File: config.mk
export PLATFORM = asap7
export DESIGN_NAME = mem_wait_gen
export DESIGN_NICKNAME = d
export VERILOG_FILES = /design/src/rtl/mem_wait_gen.sv
export SDC_FILE = /design/constraint.sdc
export NUM_CORES = 1
export LEC_CHECK = 0
export BUFFER_PORTS_ARGS = -buffer_cell BUFx2_ASAP7_75t_R
export CAP_MARGIN = 5
export CORE_ASPECT_RATIO = 0.8
export CORE_MARGIN = 1
export CORE_UTILIZATION = 53
export CORNER = TC
export CTS_CLUSTER_DIAMETER = 30
export DETAILED_ROUTE_END_ITERATION = 10
export GPL_ROUTABILITY_DRIVEN = 0
export PLACE_DENSITY = 0.82
export SYNTH_ARGS = -nofsm -noshare
export SYNTH_HDL_FRONTEND = slang
export SYNTH_SLANG_ARGS = --single-unit
File: constraint.sdc
# times in ps, capacitances in fF
create_clock -name clk -period 420 [get_ports clk]
set_clock_uncertainty 5 [all_clocks]
set_input_delay 63 -clock clk [delete_from_list [all_inputs] [get_ports clk]]
set_output_delay 63 -clock clk [all_outputs]
set_load 2 [all_outputs]
File: src/rtl/mem_wait_gen.sv
// Per-port memory wait-state generator: stretches triggered accesses by WAIT_CYCLES stall
// cycles followed by a one-cycle grant, and keeps saturating per-port stall counters.
module mem_wait_gen #(
    parameter int unsigned NPORTS      = 2,
    parameter int unsigned AW          = 32,
    parameter int unsigned WAIT_CYCLES = 2,
    parameter logic [31:0] MATCH_MASK  = 32'h0000_000C,
    parameter logic [31:0] MATCH_VALUE = 32'h0000_000C,
    parameter logic [15:0] LFSR_SEED   = 16'hACE1
) (
    input  logic                   clk,
    input  logic                   reset,
    input  logic [NPORTS-1:0]      req,
    input  logic [NPORTS*AW-1:0]   addr,
    input  logic [2*NPORTS-1:0]    mode,
    input  logic                   clr_cnt,
    output logic [NPORTS-1:0]      wait_c,
    output logic [16*NPORTS-1:0]   stall_cnt
);

    localparam int unsigned CW = 4;
    localparam int unsigned SW = 16;
    localparam logic [CW-1:0] LOAD_VAL  = CW'(WAIT_CYCLES - 1);
    localparam logic [AW-1:0] MASK      = AW'(MATCH_MASK);
    localparam logic [AW-1:0] VALUE     = AW'(MATCH_VALUE);
    localparam logic [SW-1:0] SAT_VAL   = '1;
    localparam bit            HAS_STALL = (WAIT_CYCLES > 1);

    typedef enum logic [1:0] {
        ST_IDLE  = 2'd0,
        ST_STALL = 2'd1,
        ST_GRANT = 2'd2
    } state_e;

    state_e        state_q     [NPORTS];
    state_e        state_d     [NPORTS];
    logic [CW-1:0] cnt_q       [NPORTS];
    logic [CW-1:0] cnt_d       [NPORTS];
    logic [SW-1:0] stall_cnt_q [NPORTS];
    logic [SW-1:0] stall_cnt_d [NPORTS];
    logic [15:0]   lfsr_q;
    logic [15:0]   lfsr_d;
    logic [NPORTS-1:0] trig_c;
    logic [NPORTS-1:0] wait_raw_c;

    // Per-port trigger decode from the selected mode
    always_comb begin
        trig_c = '0;
        for (int i = 0; i < NPORTS; i++) begin
            case (mode[2*i +: 2])
                2'b01:   trig_c[i] = req[i] & ((addr[i*AW +: AW] & MASK) == VALUE);
                2'b10:   trig_c[i] = req[i];
                2'b11:   trig_c[i] = req[i] & lfsr_q[i];
                default: trig_c[i] = 1'b0;
            endcase
        end
    end

    // Next-state and Mealy wait; triggers are only looked at in IDLE
    always_comb begin
        for (int i = 0; i < NPORTS; i++) begin
            state_d[i]    = state_q[i];
            cnt_d[i]      = cnt_q[i];
            wait_raw_c[i] = 1'b0;
            case (state_q[i])
                ST_IDLE: begin
                    if (trig_c[i]) begin
                        wait_raw_c[i] = 1'b1;
                        cnt_d[i]      = LOAD_VAL;
                        state_d[i]    = HAS_STALL ? ST_STALL : ST_GRANT;
                    end
                end
                ST_STALL: begin
                    wait_raw_c[i] = 1'b1;
                    cnt_d[i]      = cnt_q[i] - CW'(1);
                    if (cnt_q[i] == CW'(1)) begin
                        state_d[i] = ST_GRANT;
                    end
                end
                ST_GRANT: state_d[i] = ST_IDLE;
                default:  state_d[i] = ST_IDLE;
            endcase
        end
    end

    // Reset is asynchronous, so the combinational wait must be masked as well
    assign wait_c = wait_raw_c & {NPORTS{reset}};

    // Saturating stall counters; clear has priority over increment
    always_comb begin
        for (int i = 0; i < NPORTS; i++) begin
            stall_cnt_d[i] = stall_cnt_q[i];
            if (clr_cnt) begin
                stall_cnt_d[i] = '0;
            end else if (wait_c[i] && (stall_cnt_q[i] != SAT_VAL)) begin
                stall_cnt_d[i] = stall_cnt_q[i] + SW'(1);
            end
        end
    end

    // Fibonacci LFSR, polynomial x^16 + x^14 + x^13 + x^11 + 1, right-shifting
    always_comb begin
        lfsr_d = {lfsr_q[0] ^ lfsr_q[2] ^ lfsr_q[3] ^ lfsr_q[5], lfsr_q[15:1]};
    end

    always_ff @(posedge clk or negedge reset) begin
        if (!reset) begin
            for (int i = 0; i < NPORTS; i++) begin
                state_q[i]     <= ST_IDLE;
                cnt_q[i]       <= '0;
                stall_cnt_q[i] <= '0;
            end
            lfsr_q <= LFSR_SEED;
        end else begin
            for (int i = 0; i < NPORTS; i++) begin
                state_q[i]     <= state_d[i];
                cnt_q[i]       <= cnt_d[i];
                stall_cnt_q[i] <= stall_cnt_d[i];
            end
            lfsr_q <= lfsr_d;
        end
    end

    for (genvar g = 0; g < NPORTS; g++) begin : g_cnt_out
        assign stall_cnt[SW*g +: SW] = stall_cnt_q[g];
    end

endmodule

==> results of run 1 <==
-- registers in the layout, summed over array words and instances, names as in the netlist --
register,flops
cnt_q,8
state_q,4
stall_cnt,32
lfsr_q,16
-- layout by cell type (no fill, tap or decap), types with 10 or more instances in the layout --
master / n
AO21x1: 21
AND3x1: 12
AND2x2: 10
INVx1: 57
NOR2x1: 17
DFFASRHQNx1: 60
TIEHIx1: 60
BUFx2: 57
OR3x1: 16
NAND2x1: 18
AND3x2: 11
-- kinds of logic after synthesis --
logic type,count (synthesis),synth area share [%]
AO/OA/AOI/OAI,50,12.75
AND/OR/NAND/NOR,120,25.83
flip-flops,60,50.49
other,1,0.09709
XOR/XNOR,9,3.204
buffers and inverters,66,7.638
-- worst register-to-register path, delay by kind of cell, from the launching register on --
kind | cells | stage delay, ps
AO/OA/AOI/OAI | 1 | 67
flip-flops | 1 | 80
AND/OR/NAND/NOR | 4 | 178
-- power by group through the flow --
stage	Clock [mW]	Combinational (mW)	Sequential, mW
2_1_floorplan	0	0.113	0.151
3_3_place_gp	0	0.119	0.154
3_5_place_dp	0	0.121	0.154
4_1_cts	0.110	0.121	0.150
5_1_grt	0.117	0.128	0.152
6_report	0.110	0.121	0.150
-- how the worst max path moves through the flow --
stage,slack (ps),start,end
2_1_floorplan,114,stall_cnt[16]$_DFFE_PN0P_,stall_cnt[27]$_DFFE_PN0P_
3_3_place_gp,79,stall_cnt[16]$_DFFE_PN0P_,stall_cnt[21]$_DFFE_PN0P_
3_5_place_dp,77,stall_cnt[16]$_DFFE_PN0P_,stall_cnt[23]$_DFFE_PN0P_
4_1_cts,62,state_q[3]$_DFFE_PN0P_,wait_c[0]
5_1_grt,49,state_q[3]$_DFFE_PN0P_,wait_c[0]
6_report,61,state_q[3]$_DFFE_PN0P_,wait_c[0]
-- per-layer routing --
metal  part of all wire (%)  routed length (µm)  GRT usage (%)  up-vias
M1                        -                   -              -     1178
M6                        0                   0              0        0
M5                      4.8                  37          3.024        0
M7                        0                   0              0        -
M4                      9.7                  75          3.384       38
M2                       36                 276          17.01     1750
M3                       50                 388          15.63      181
-- area by class of cell --
class	count	area share (%)
tap	60	3.270
tie	60	4.905
clock buffer	11	1.880
sequential	60	42.51
inverter	57	4.659
clock inverter	5	0.7902
timing repair buffer	49	6.812
multi-input combinational	179	35.18
-- metrics by stage --
stage	worst slack [ps]	cell area, µm²
finish	61.29	53.51
global route	48.94	53.51
CTS	62.04	53.51
detailed placement	76.91	51.93
global placement	78.87	51.93
floorplan	113.7	47.63
-- what timing repair did --
item / CTS / global route
endpoints found under the setup margin: 0 / 0
hold buffers: 2 / 0
hold endpoints to repair: 3 / 0
==> summary.txt, run 1 <==
Logic synthesis
  • Mapped Area: 45.05 µm²
  • Register area share after synthesis: 50.49%
  • Dominant cells by area after synthesis: DFFASRHQNx1 50%, INVx1 5.5%, AO21x1 4.1%
  • Synth top area share: 50.49%
  • Ys async rst share: 100.0%
  • Count leader, synth: DFFASRHQNx1
  • Netlist cell types: 37
  • Commonest cells in the netlist: 60 x DFFASRHQNx1, 57 x INVx1, 21 x AO21x1
  • Seq cells post-synth: 60
  • Cells after Synth: 306
  • Warnings from Yosys: 1
  • Cell taking the most area after synthesis: DFFASRHQNx1
  • Ys flop type: DFFASRHQNx1
  • Syn Area/Cell: 0.1472 µm²

Critical path
  • Crit path max-delay family: flip-flops
  • Critical path capture point type: primary output
  • CP Max Fanout: 6
  • Buffers plus inverters on the worst setup path: 2
  • Startpoint Class: flip-flop
  • CP max-delay cell: DFFASRHQNx1
  • Worst EP required: 352 ps
  • CP Depth: 5
  • WP data arrival: 291 ps
  • Critical register-to-register path startpoint: stall_cnt[16]$_DFFE_PN0P_
  • Reg2Reg Setup Slack: 71 ps
  • Worst R2R End: stall_cnt[21]$_DFFE_PN0P_
  • Crit path kind: flip-flop to primary output
  • CP max stage delay: 78 ps
  • R2r worst-path depth: 5
  • CP Cell Sequence: AND2x2 -> AO32x1 -> NAND2x1 -> INVx1 -> BUFx2

Cells and area
  • # diodes: 0
  • FF+latch area: 22.74 µm²
  • Core Util, Final: 64.39%
  • Area of the multi-input gates: 18.82 µm²
  • Share of layout cells above drive strength 1: 28.27%
  • # fillers: 432
  • Final nets: 489
  • Layout Cells excl Fill: 481
  • Area grow syn2layout: 18.77%

Drt
  • Via count: 3,147
  • Final WL: 777 µm
  • Starting DRC count in detailed routing: 150
  • Drt pass-1 iters: 3
  • Vias per inst: 6.543
  • Final ANT Viol Nets: 0
  • Remaining routing DRC violations: 0
  • WL per Instance: 1.615 µm

Run
  • Max-cap violations: 0

Clock tree
  • TritonCTS buffer count: 9
  • Worst skew pair latency: 64 ps
  • CTS tree: built
  • Post-cts repair resize count: 0
  • Post-CTS setup buffer count: 0
  • # H-tree levels: 3
  • Clock Path Buffers: 2
  • Clock transition at path regs: 35 ps
  • CTS sink count: 60
  • CTS root buffer: BUFx2

Power and ir drop
  • Net Switching: 158.6 µW
  • PD cells: 7121 nW/µm²
  • Internal power: 222.4 µW
  • Flop pwr share: 39.4%
  • Clk pwr share: 28.8%
  • Worst-case vdd ir drop: 3.828 mV
  • Overall Power: 381.0 µW
  • Comb power frac: 31.9%
  • Switching Share: 41.62%
  • LEAKAGE: 36.25 nW

Placement
  • Placed wire-length estimate: 563.6 µm
  • Placed cells: 463
  • Buffers on Ports: 46

Floorplan
  • IO Pins: 107
  • CORE AREA: 83.11 µm²
  • Die X: 12.31 µm
  • Height of the die: 10.25 µm
  • Die ar.: 126.1 µm²
  • Num rows: 30
  • Starting Density: 54.21%

GRT
  • GRT Util Overall: 7.941%
  • First-pass GRT wire length: 1.264 mm
  • Grt total ovfl: 0
  • Vias in the first global route: 2,902
  • Largest net degree at the start of global routing: 64

STA
  • FMAX: 2788 MHz
  • Slew margin rel.: 36.84%
  • Final TNS setup: 0 ps
  • Worst hold slack: 8.785 ps
  • Worst slew pin tran: 202.1 ps
  • Final Max Slew Viols: 0
  • Post-route clock period utilization: 85.41%
  • Final Hold Vio Count: 0
  • # setup viols final: 0
  • Post-route minimum period: 358.7 ps
  • RSZ-0062 raised after global routing: no

Worst hold path
  • Min-delay src: clr_cnt
  • Worst Hold Depth: 2
  • Hold Crit Class: input pin to flip-flop
  • Hold endpoint: stall_cnt[15]$_DFFE_PN0P_

Run status
  • Status: completed
Power figures use the tool's default switching activity.
==> run 2: changes to the inputs <==
CORE_UTILIZATION = 48   (was 53)
PLACE_DENSITY = 0.79   (was 0.82)
clock period = 320 ps   (was 420 ps; I/O delays follow)
==> run 2 against run 1 <==
Design area rose by 4.0%. Setup slack got worse by 54 ps. Clock-buffer cell count rose by 4. Largest power group is now the clock network. Largest cell class unchanged. Die area rose by 8.5%. Global-route usage fell by 0.59 points. Wire length rose by 0.39%. First-iteration DRC count fell by 50%. Utilization fell by 2.8 points. Clock power rose by 85%. Combinational power rose by 52%. Sequential share of layout area fell by 1.6 points.
==> summary.txt, run 2 (synthesis results as in run 1) <==
Power and ir drop
  • Net Switching: 205.4 µW
  • LEAKAGE: 40.43 nW
  • Comb power frac: 31.7%
  • Switching Share: 35.41%
  • Overall Power: 580.1 µW
  • PD cells: 10,420 nW/µm²
  • Clk pwr share: 35.1%
  • Flop pwr share: 33.2%
  • Worst-case vdd ir drop: 4.146 mV
  • Internal power: 374.7 µW

Clock tree
  • CTS sink count: 60
  • CTS tree: built
  • Hold buffer count at cts: 0
  • Clock transition at path regs: 21 ps
  • TritonCTS buffer count: 9
  • # H-tree levels: 3
  • Clock Path Buffers: 2
  • Worst skew pair latency: 60 ps
  • CTS root buffer: BUFx4

STA
  • # setup viols final: 0
  • Worst slew pin tran: 121.7 ps
  • Final Max Slew Viols: 0
  • FMAX: 3195 MHz
  • Post-route minimum period: 313.0 ps
  • Final Hold Vio Count: 0
  • Slew margin rel.: 61.96%
  • Post-route clock period utilization: 97.80%

Drt
  • Final WL: 780 µm
  • WL M3: 386 µm
  • Starting DRC count in detailed routing: 75
  • Drt pass-1 iters: 3
  • Final ANT Viol Nets: 0
  • Remaining routing DRC violations: 0
  • WL M2: 293 µm
  • WL per Instance: 1.573 µm
  • Vias per inst: 6.409
  • Highest metal used: M5
  • M4 Routed Length: 71 µm
  • Via count: 3,179

Worst hold path
  • Min-delay src: clr_cnt
  • Hold Crit Class: input pin to flip-flop
  • Hold endpoint: stall_cnt[9]$_DFFE_PN0P_
  • Worst Hold Depth: 2

Cells and area
  • Area of the multi-input gates: 18.91 µm²
  • Most frequent cells in the layout: 60 x DFFASRHQNx1, 60 x TIEHIx1, 57 x INVx1
  • # fillers: 451
  • Share of layout cells above drive strength 1: 31.11%
  • Layout Cells excl Fill: 496
  • Area grow syn2layout: 23.56%
  • # diodes: 0
  • Final nets: 502
  • Largest register FFs: 32
  • FF+latch area: 22.74 µm²

Critical path
  • Startpoint Class: flip-flop
  • CP Max Fanout: 6
  • Critical register-to-register path startpoint: stall_cnt[0]$_DFFE_PN0P_
  • Reg2Reg Setup Slack: 12 ps
  • Crit path kind: flip-flop to primary output
  • Worst EP required: 267 ps
  • Worst R2R End: stall_cnt[2]$_DFFE_PN0P_
  • WP data arrival: 260 ps
  • Critical path capture point type: primary output
  • R2r worst-path depth: 5

GRT
  • Vias in the first global route: 3,009
  • First-pass GRT wire length: 1.312 mm
  • GRT Util Overall: 7.349%
  • Grt total ovfl: 0
  • Largest net degree at the start of global routing: 66

Floorplan
  • Die ar.: 136.8 µm²
  • IO Pins: 107
  • Height of the die: 10.67 µm
  • CORE AREA: 90.40 µm²
  • Starting Density: 49.84%
  • Num rows: 31
  • Die X: 12.83 µm

Placement
  • Placed cells: 478
  • Buffers on Ports: 46
  • Placed wire-length estimate: 579.7 µm

Run status
  • Status: completed

Run
  • Max-cap violations: 0
## run 2: cell types whose count changed in the layout (fill, tap and decap cells not counted), moves of 2 or more
cell	before	now
BUFx10	0	4
BUFx2	57	46
BUFx3	0	13
BUFx4	0	9
BUFx6f	1	3
INVx4	2	0
## run 2: cell type report
cell class                 count  area share [%]
sequential                    60           40.86
multi-input combinational    179           33.97
timing repair buffer          62           8.853
tie                           60           4.715
inverter                      57           4.479
clock buffer                  15           3.745
tap                           62           3.248
clock inverter                 1          0.1310
## run 2: through the flow
step / util, % / hold WS, ps / area (µm²) / setup slack (ps) / setup TNS [ps]
2_1_floorplan: - / 16.33 / 47.63 / 13.67 / 0
5_1_grt: 61.58 / 3.080 / 55.67 / -1.317 / -1.317
3_3_place_gp: 58.90 / 42.12 / 53.25 / 11.80 / 0
3_5_place_dp: 58.90 / 42.71 / 53.25 / 9.808 / 0
4_1_cts: 61.40 / 4.001 / 55.51 / 0.5039 / 0
6_report: 61.58 / 5.163 / 55.67 / 7.046 / 0
## run 2: critical path: stages (launching register included)
cell and delay (ps):
DFFASRHQNx1 72, NAND3x1 29, AO32x2 47, NAND2x2 17, INVx1 12, BUFx2 21
## run 2: how the worst max path moves through the flow
| stage | from | to | slack [ps] | cells after the start |
|---|---|---|---|---|
| final | lfsr_q[0]$_DFF_PN1_ | wait_c[0] | 7 | 5 |
| after global routing | lfsr_q[0]$_DFF_PN1_ | wait_c[0] | -1 | 5 |
| after CTS | lfsr_q[0]$_DFF_PN1_ | wait_c[0] | 0.5 | 5 |
| after detailed placement | stall_cnt[4]$_DFFE_PN0P_ | stall_cnt[0]$_DFFE_PN0P_ | 10 | 5 |
| after global placement | stall_cnt[4]$_DFFE_PN0P_ | stall_cnt[0]$_DFFE_PN0P_ | 12 | 5 |
| after floorplan | stall_cnt[16]$_DFFE_PN0P_ | stall_cnt[27]$_DFFE_PN0P_ | 14 | 6 |
## run 2: power groups by stage
stage,clock [mW],combinational [mW],sequential [mW]
floorplan,0,0.149,0.199
global route,0.213,0.193,0.194
global placement,0,0.174,0.198
detailed placement,0,0.176,0.198
CTS,0.205,0.181,0.193
finish,0.204,0.184,0.193
## run 2: timing repair
| action | 4_1_cts | 5_1_grt |
|---|---|---|
| pin swaps | 0 | 1 |
| gates resized for setup | 1 | 2 |
| setup buffers | 1 | 1 |
| endpoints found under the setup margin | 1 | 6 |
## run 2: metal layers
| layer | track usage, % | vias to the layer above |
|---|---|---|
| M3 | 14.93 | 193 |
| M6 | 0 | 0 |
| M7 | 0 | - |
| M4 | 2.415 | 45 |
| M1 | - | 1204 |
| M5 | 2.510 | 0 |
| M2 | 16.12 | 1737 |
==> run 3: changes to the inputs <==
CAP_MARGIN = 20   (was 5)
MAX_ROUTING_LAYER = M5   (was not set)
==> run 3 against run 2 <==
Via count decreased by 0.98%. Wire length increased by 0.26%. Largest cell class unchanged. First-iteration DRC count increased by 28%. Clock-buffer cell count unchanged. Non-clock buffer count unchanged. Sequential power about the same. Critical path depth unchanged. Total power about the same. Hold slack improved by 0.34 ps. Setup slack improved by 0.55 ps. Die area unchanged. Largest power group unchanged. Fmax increased by 0.18%.
==> summary.txt, run 3 (synthesis results as in run 1) <==
Drt
  • Via count: 3,148
  • Remaining routing DRC violations: 0
  • Final WL: 782 µm
  • Vias per inst: 6.347
  • WL M3: 386 µm
  • Final ANT Viol Nets: 0
  • Starting DRC count in detailed routing: 96
  • M4 Routed Length: 59 µm
  • Drt pass-1 iters: 3
  • WL M2: 303 µm
  • WL per Instance: 1.577 µm
  • Highest metal used: M5

Cells and area
  • Largest register FFs: 32
  • Final nets: 502
  • Area grow syn2layout: 23.56%
  • Area of the multi-input gates: 18.91 µm²
  • Share of layout cells above drive strength 1: 31.11%
  • Most frequent cells in the layout: 60 x DFFASRHQNx1, 60 x TIEHIx1, 57 x INVx1
  • # fillers: 451
  • Layout Cells excl Fill: 496
  • FF+latch area: 22.74 µm²
  • # diodes: 0

GRT
  • Largest net degree at the start of global routing: 66
  • GRT Util Overall: 9.530%
  • Vias in the first global route: 3,010
  • Grt total ovfl: 0
  • First-pass GRT wire length: 1.312 mm

STA
  • Post-route minimum period: 312.4 ps
  • Slew margin rel.: 61.39%
  • Final Max Slew Viols: 0
  • # setup viols final: 0
  • Final TNS setup: 0 ps
  • Final Hold Vio Count: 0
  • Worst slew pin tran: 123.6 ps
  • Post-route clock period utilization: 97.63%
  • FMAX: 3201 MHz

Critical path
  • Crit path kind: flip-flop to primary output
  • CP max-delay cell: DFFASRHQNx1
  • R2r worst-path depth: 5
  • CP Max Fanout: 6
  • WP data arrival: 259 ps
  • Reg2Reg Setup Slack: 13 ps
  • Critical path capture point type: primary output
  • CP max stage delay: 70 ps
  • Worst EP required: 267 ps
  • Worst R2R End: stall_cnt[2]$_DFFE_PN0P_
  • CP Cell Sequence: NAND3x1 -> AO32x2 -> NAND2x2 -> INVx1 -> BUFx2
  • Startpoint Class: flip-flop
  • Critical register-to-register path startpoint: stall_cnt[4]$_DFFE_PN0P_

Worst hold path
  • Hold Crit Class: input pin to flip-flop
  • Min-delay src: clr_cnt
  • Worst Hold Depth: 2
  • Hold endpoint: stall_cnt[9]$_DFFE_PN0P_

Clock tree
  • Clock transition at path regs: 21 ps
  • # H-tree levels: 3
  • Worst skew pair latency: 61 ps
  • CTS root buffer: BUFx4
  • Clock Path Buffers: 2
  • CTS sink count: 60
  • CTS tree: built
  • TritonCTS buffer count: 9

Floorplan
  • Height of the die: 10.67 µm
  • Starting Density: 49.84%
  • Die X: 12.83 µm
  • CORE AREA: 90.40 µm²
  • Num rows: 31
  • Die ar.: 136.8 µm²
  • IO Pins: 107

Power and ir drop
  • Worst-case vdd ir drop: 4.131 mV
  • PD cells: 10,420 nW/µm²
  • LEAKAGE: 40.43 nW

Placement
  • Placed wire-length estimate: 579.7 µm
  • Placed cells: 478
  • Buffers on Ports: 46

Run
  • Max-cap violations: 0

Run status
  • Status: completed
[run 3: cell counts in the layout (fill, tap and decap cells not counted)]
Identical to the previous run, type by type.
[run 3: critical path, delay by kind of cell, from the launching register on]
kind / cells / cell delay (ps)
DFF: 1 / 70
and+or+nand+nor: 2 / 41
buffers and inverters: 2 / 35
AOI/OAI and AO/OA: 1 / 52
[run 3: final cells by class]
class | instances | area share [%]
repair buffers | 62 | 8.853
flip-flops and latches | 60 | 40.86
well taps | 62 | 3.248
clock buffers | 15 | 3.745
inverters | 57 | 4.479
tie cells | 60 | 4.715
clock inverters | 1 | 0.1310
multi-input cells | 179 | 33.97
[run 3: stage by stage]
step	utilization (%)	cell area (µm²)	setup WS, ps	hold slack (ps)	total power [mW]
after floorplan	-	47.63	13.67	16.33	0.3475
after global placement	58.90	53.25	11.77	42.12	0.3715
after detailed placement	58.90	53.25	9.771	42.71	0.3746
after CTS	61.40	55.51	0.4365	3.985	0.5791
after global routing	61.58	55.67	-0.8255	3.865	0.5994
final	61.58	55.67	7.598	5.503	0.5801
[run 3: power by group]
part / total, mW / switching, mW / internal, mW
clock: 0.204 / 0.0795 / 0.124
sequential: 0.193 / 0.0199 / 0.173
combinational: 0.184 / 0.106 / 0.0776
[run 3: worst max-delay path by stage]
stage | from | end | slack, ps | depth (start not counted)
2_1_floorplan | stall_cnt[16]$_DFFE_PN0P_ | stall_cnt[27]$_DFFE_PN0P_ | 14 | 6
3_3_place_gp | stall_cnt[4]$_DFFE_PN0P_ | stall_cnt[0]$_DFFE_PN0P_ | 12 | 5
3_5_place_dp | stall_cnt[4]$_DFFE_PN0P_ | stall_cnt[0]$_DFFE_PN0P_ | 10 | 5
4_1_cts | lfsr_q[0]$_DFF_PN1_ | wait_c[0] | 0.4 | 5
5_1_grt | lfsr_q[0]$_DFF_PN1_ | wait_c[0] | -0.8 | 5
6_report | lfsr_q[0]$_DFF_PN1_ | wait_c[0] | 8 | 5
[run 3: what timing repair did]
item,in CTS,in global routing
hold buffers,0,0
endpoints found under the setup margin,1,6
setup buffers,1,1
pin swaps,0,1
hold endpoints to repair,0,0
resized for setup,1,2
[run 3: layer usage]
metal	up-vias	track usage, %
M7	-	-
M6	0	-
M5	0	2.758
M4	45	2.008
M3	169	14.75
M2	1730	16.33
M1	1204	-
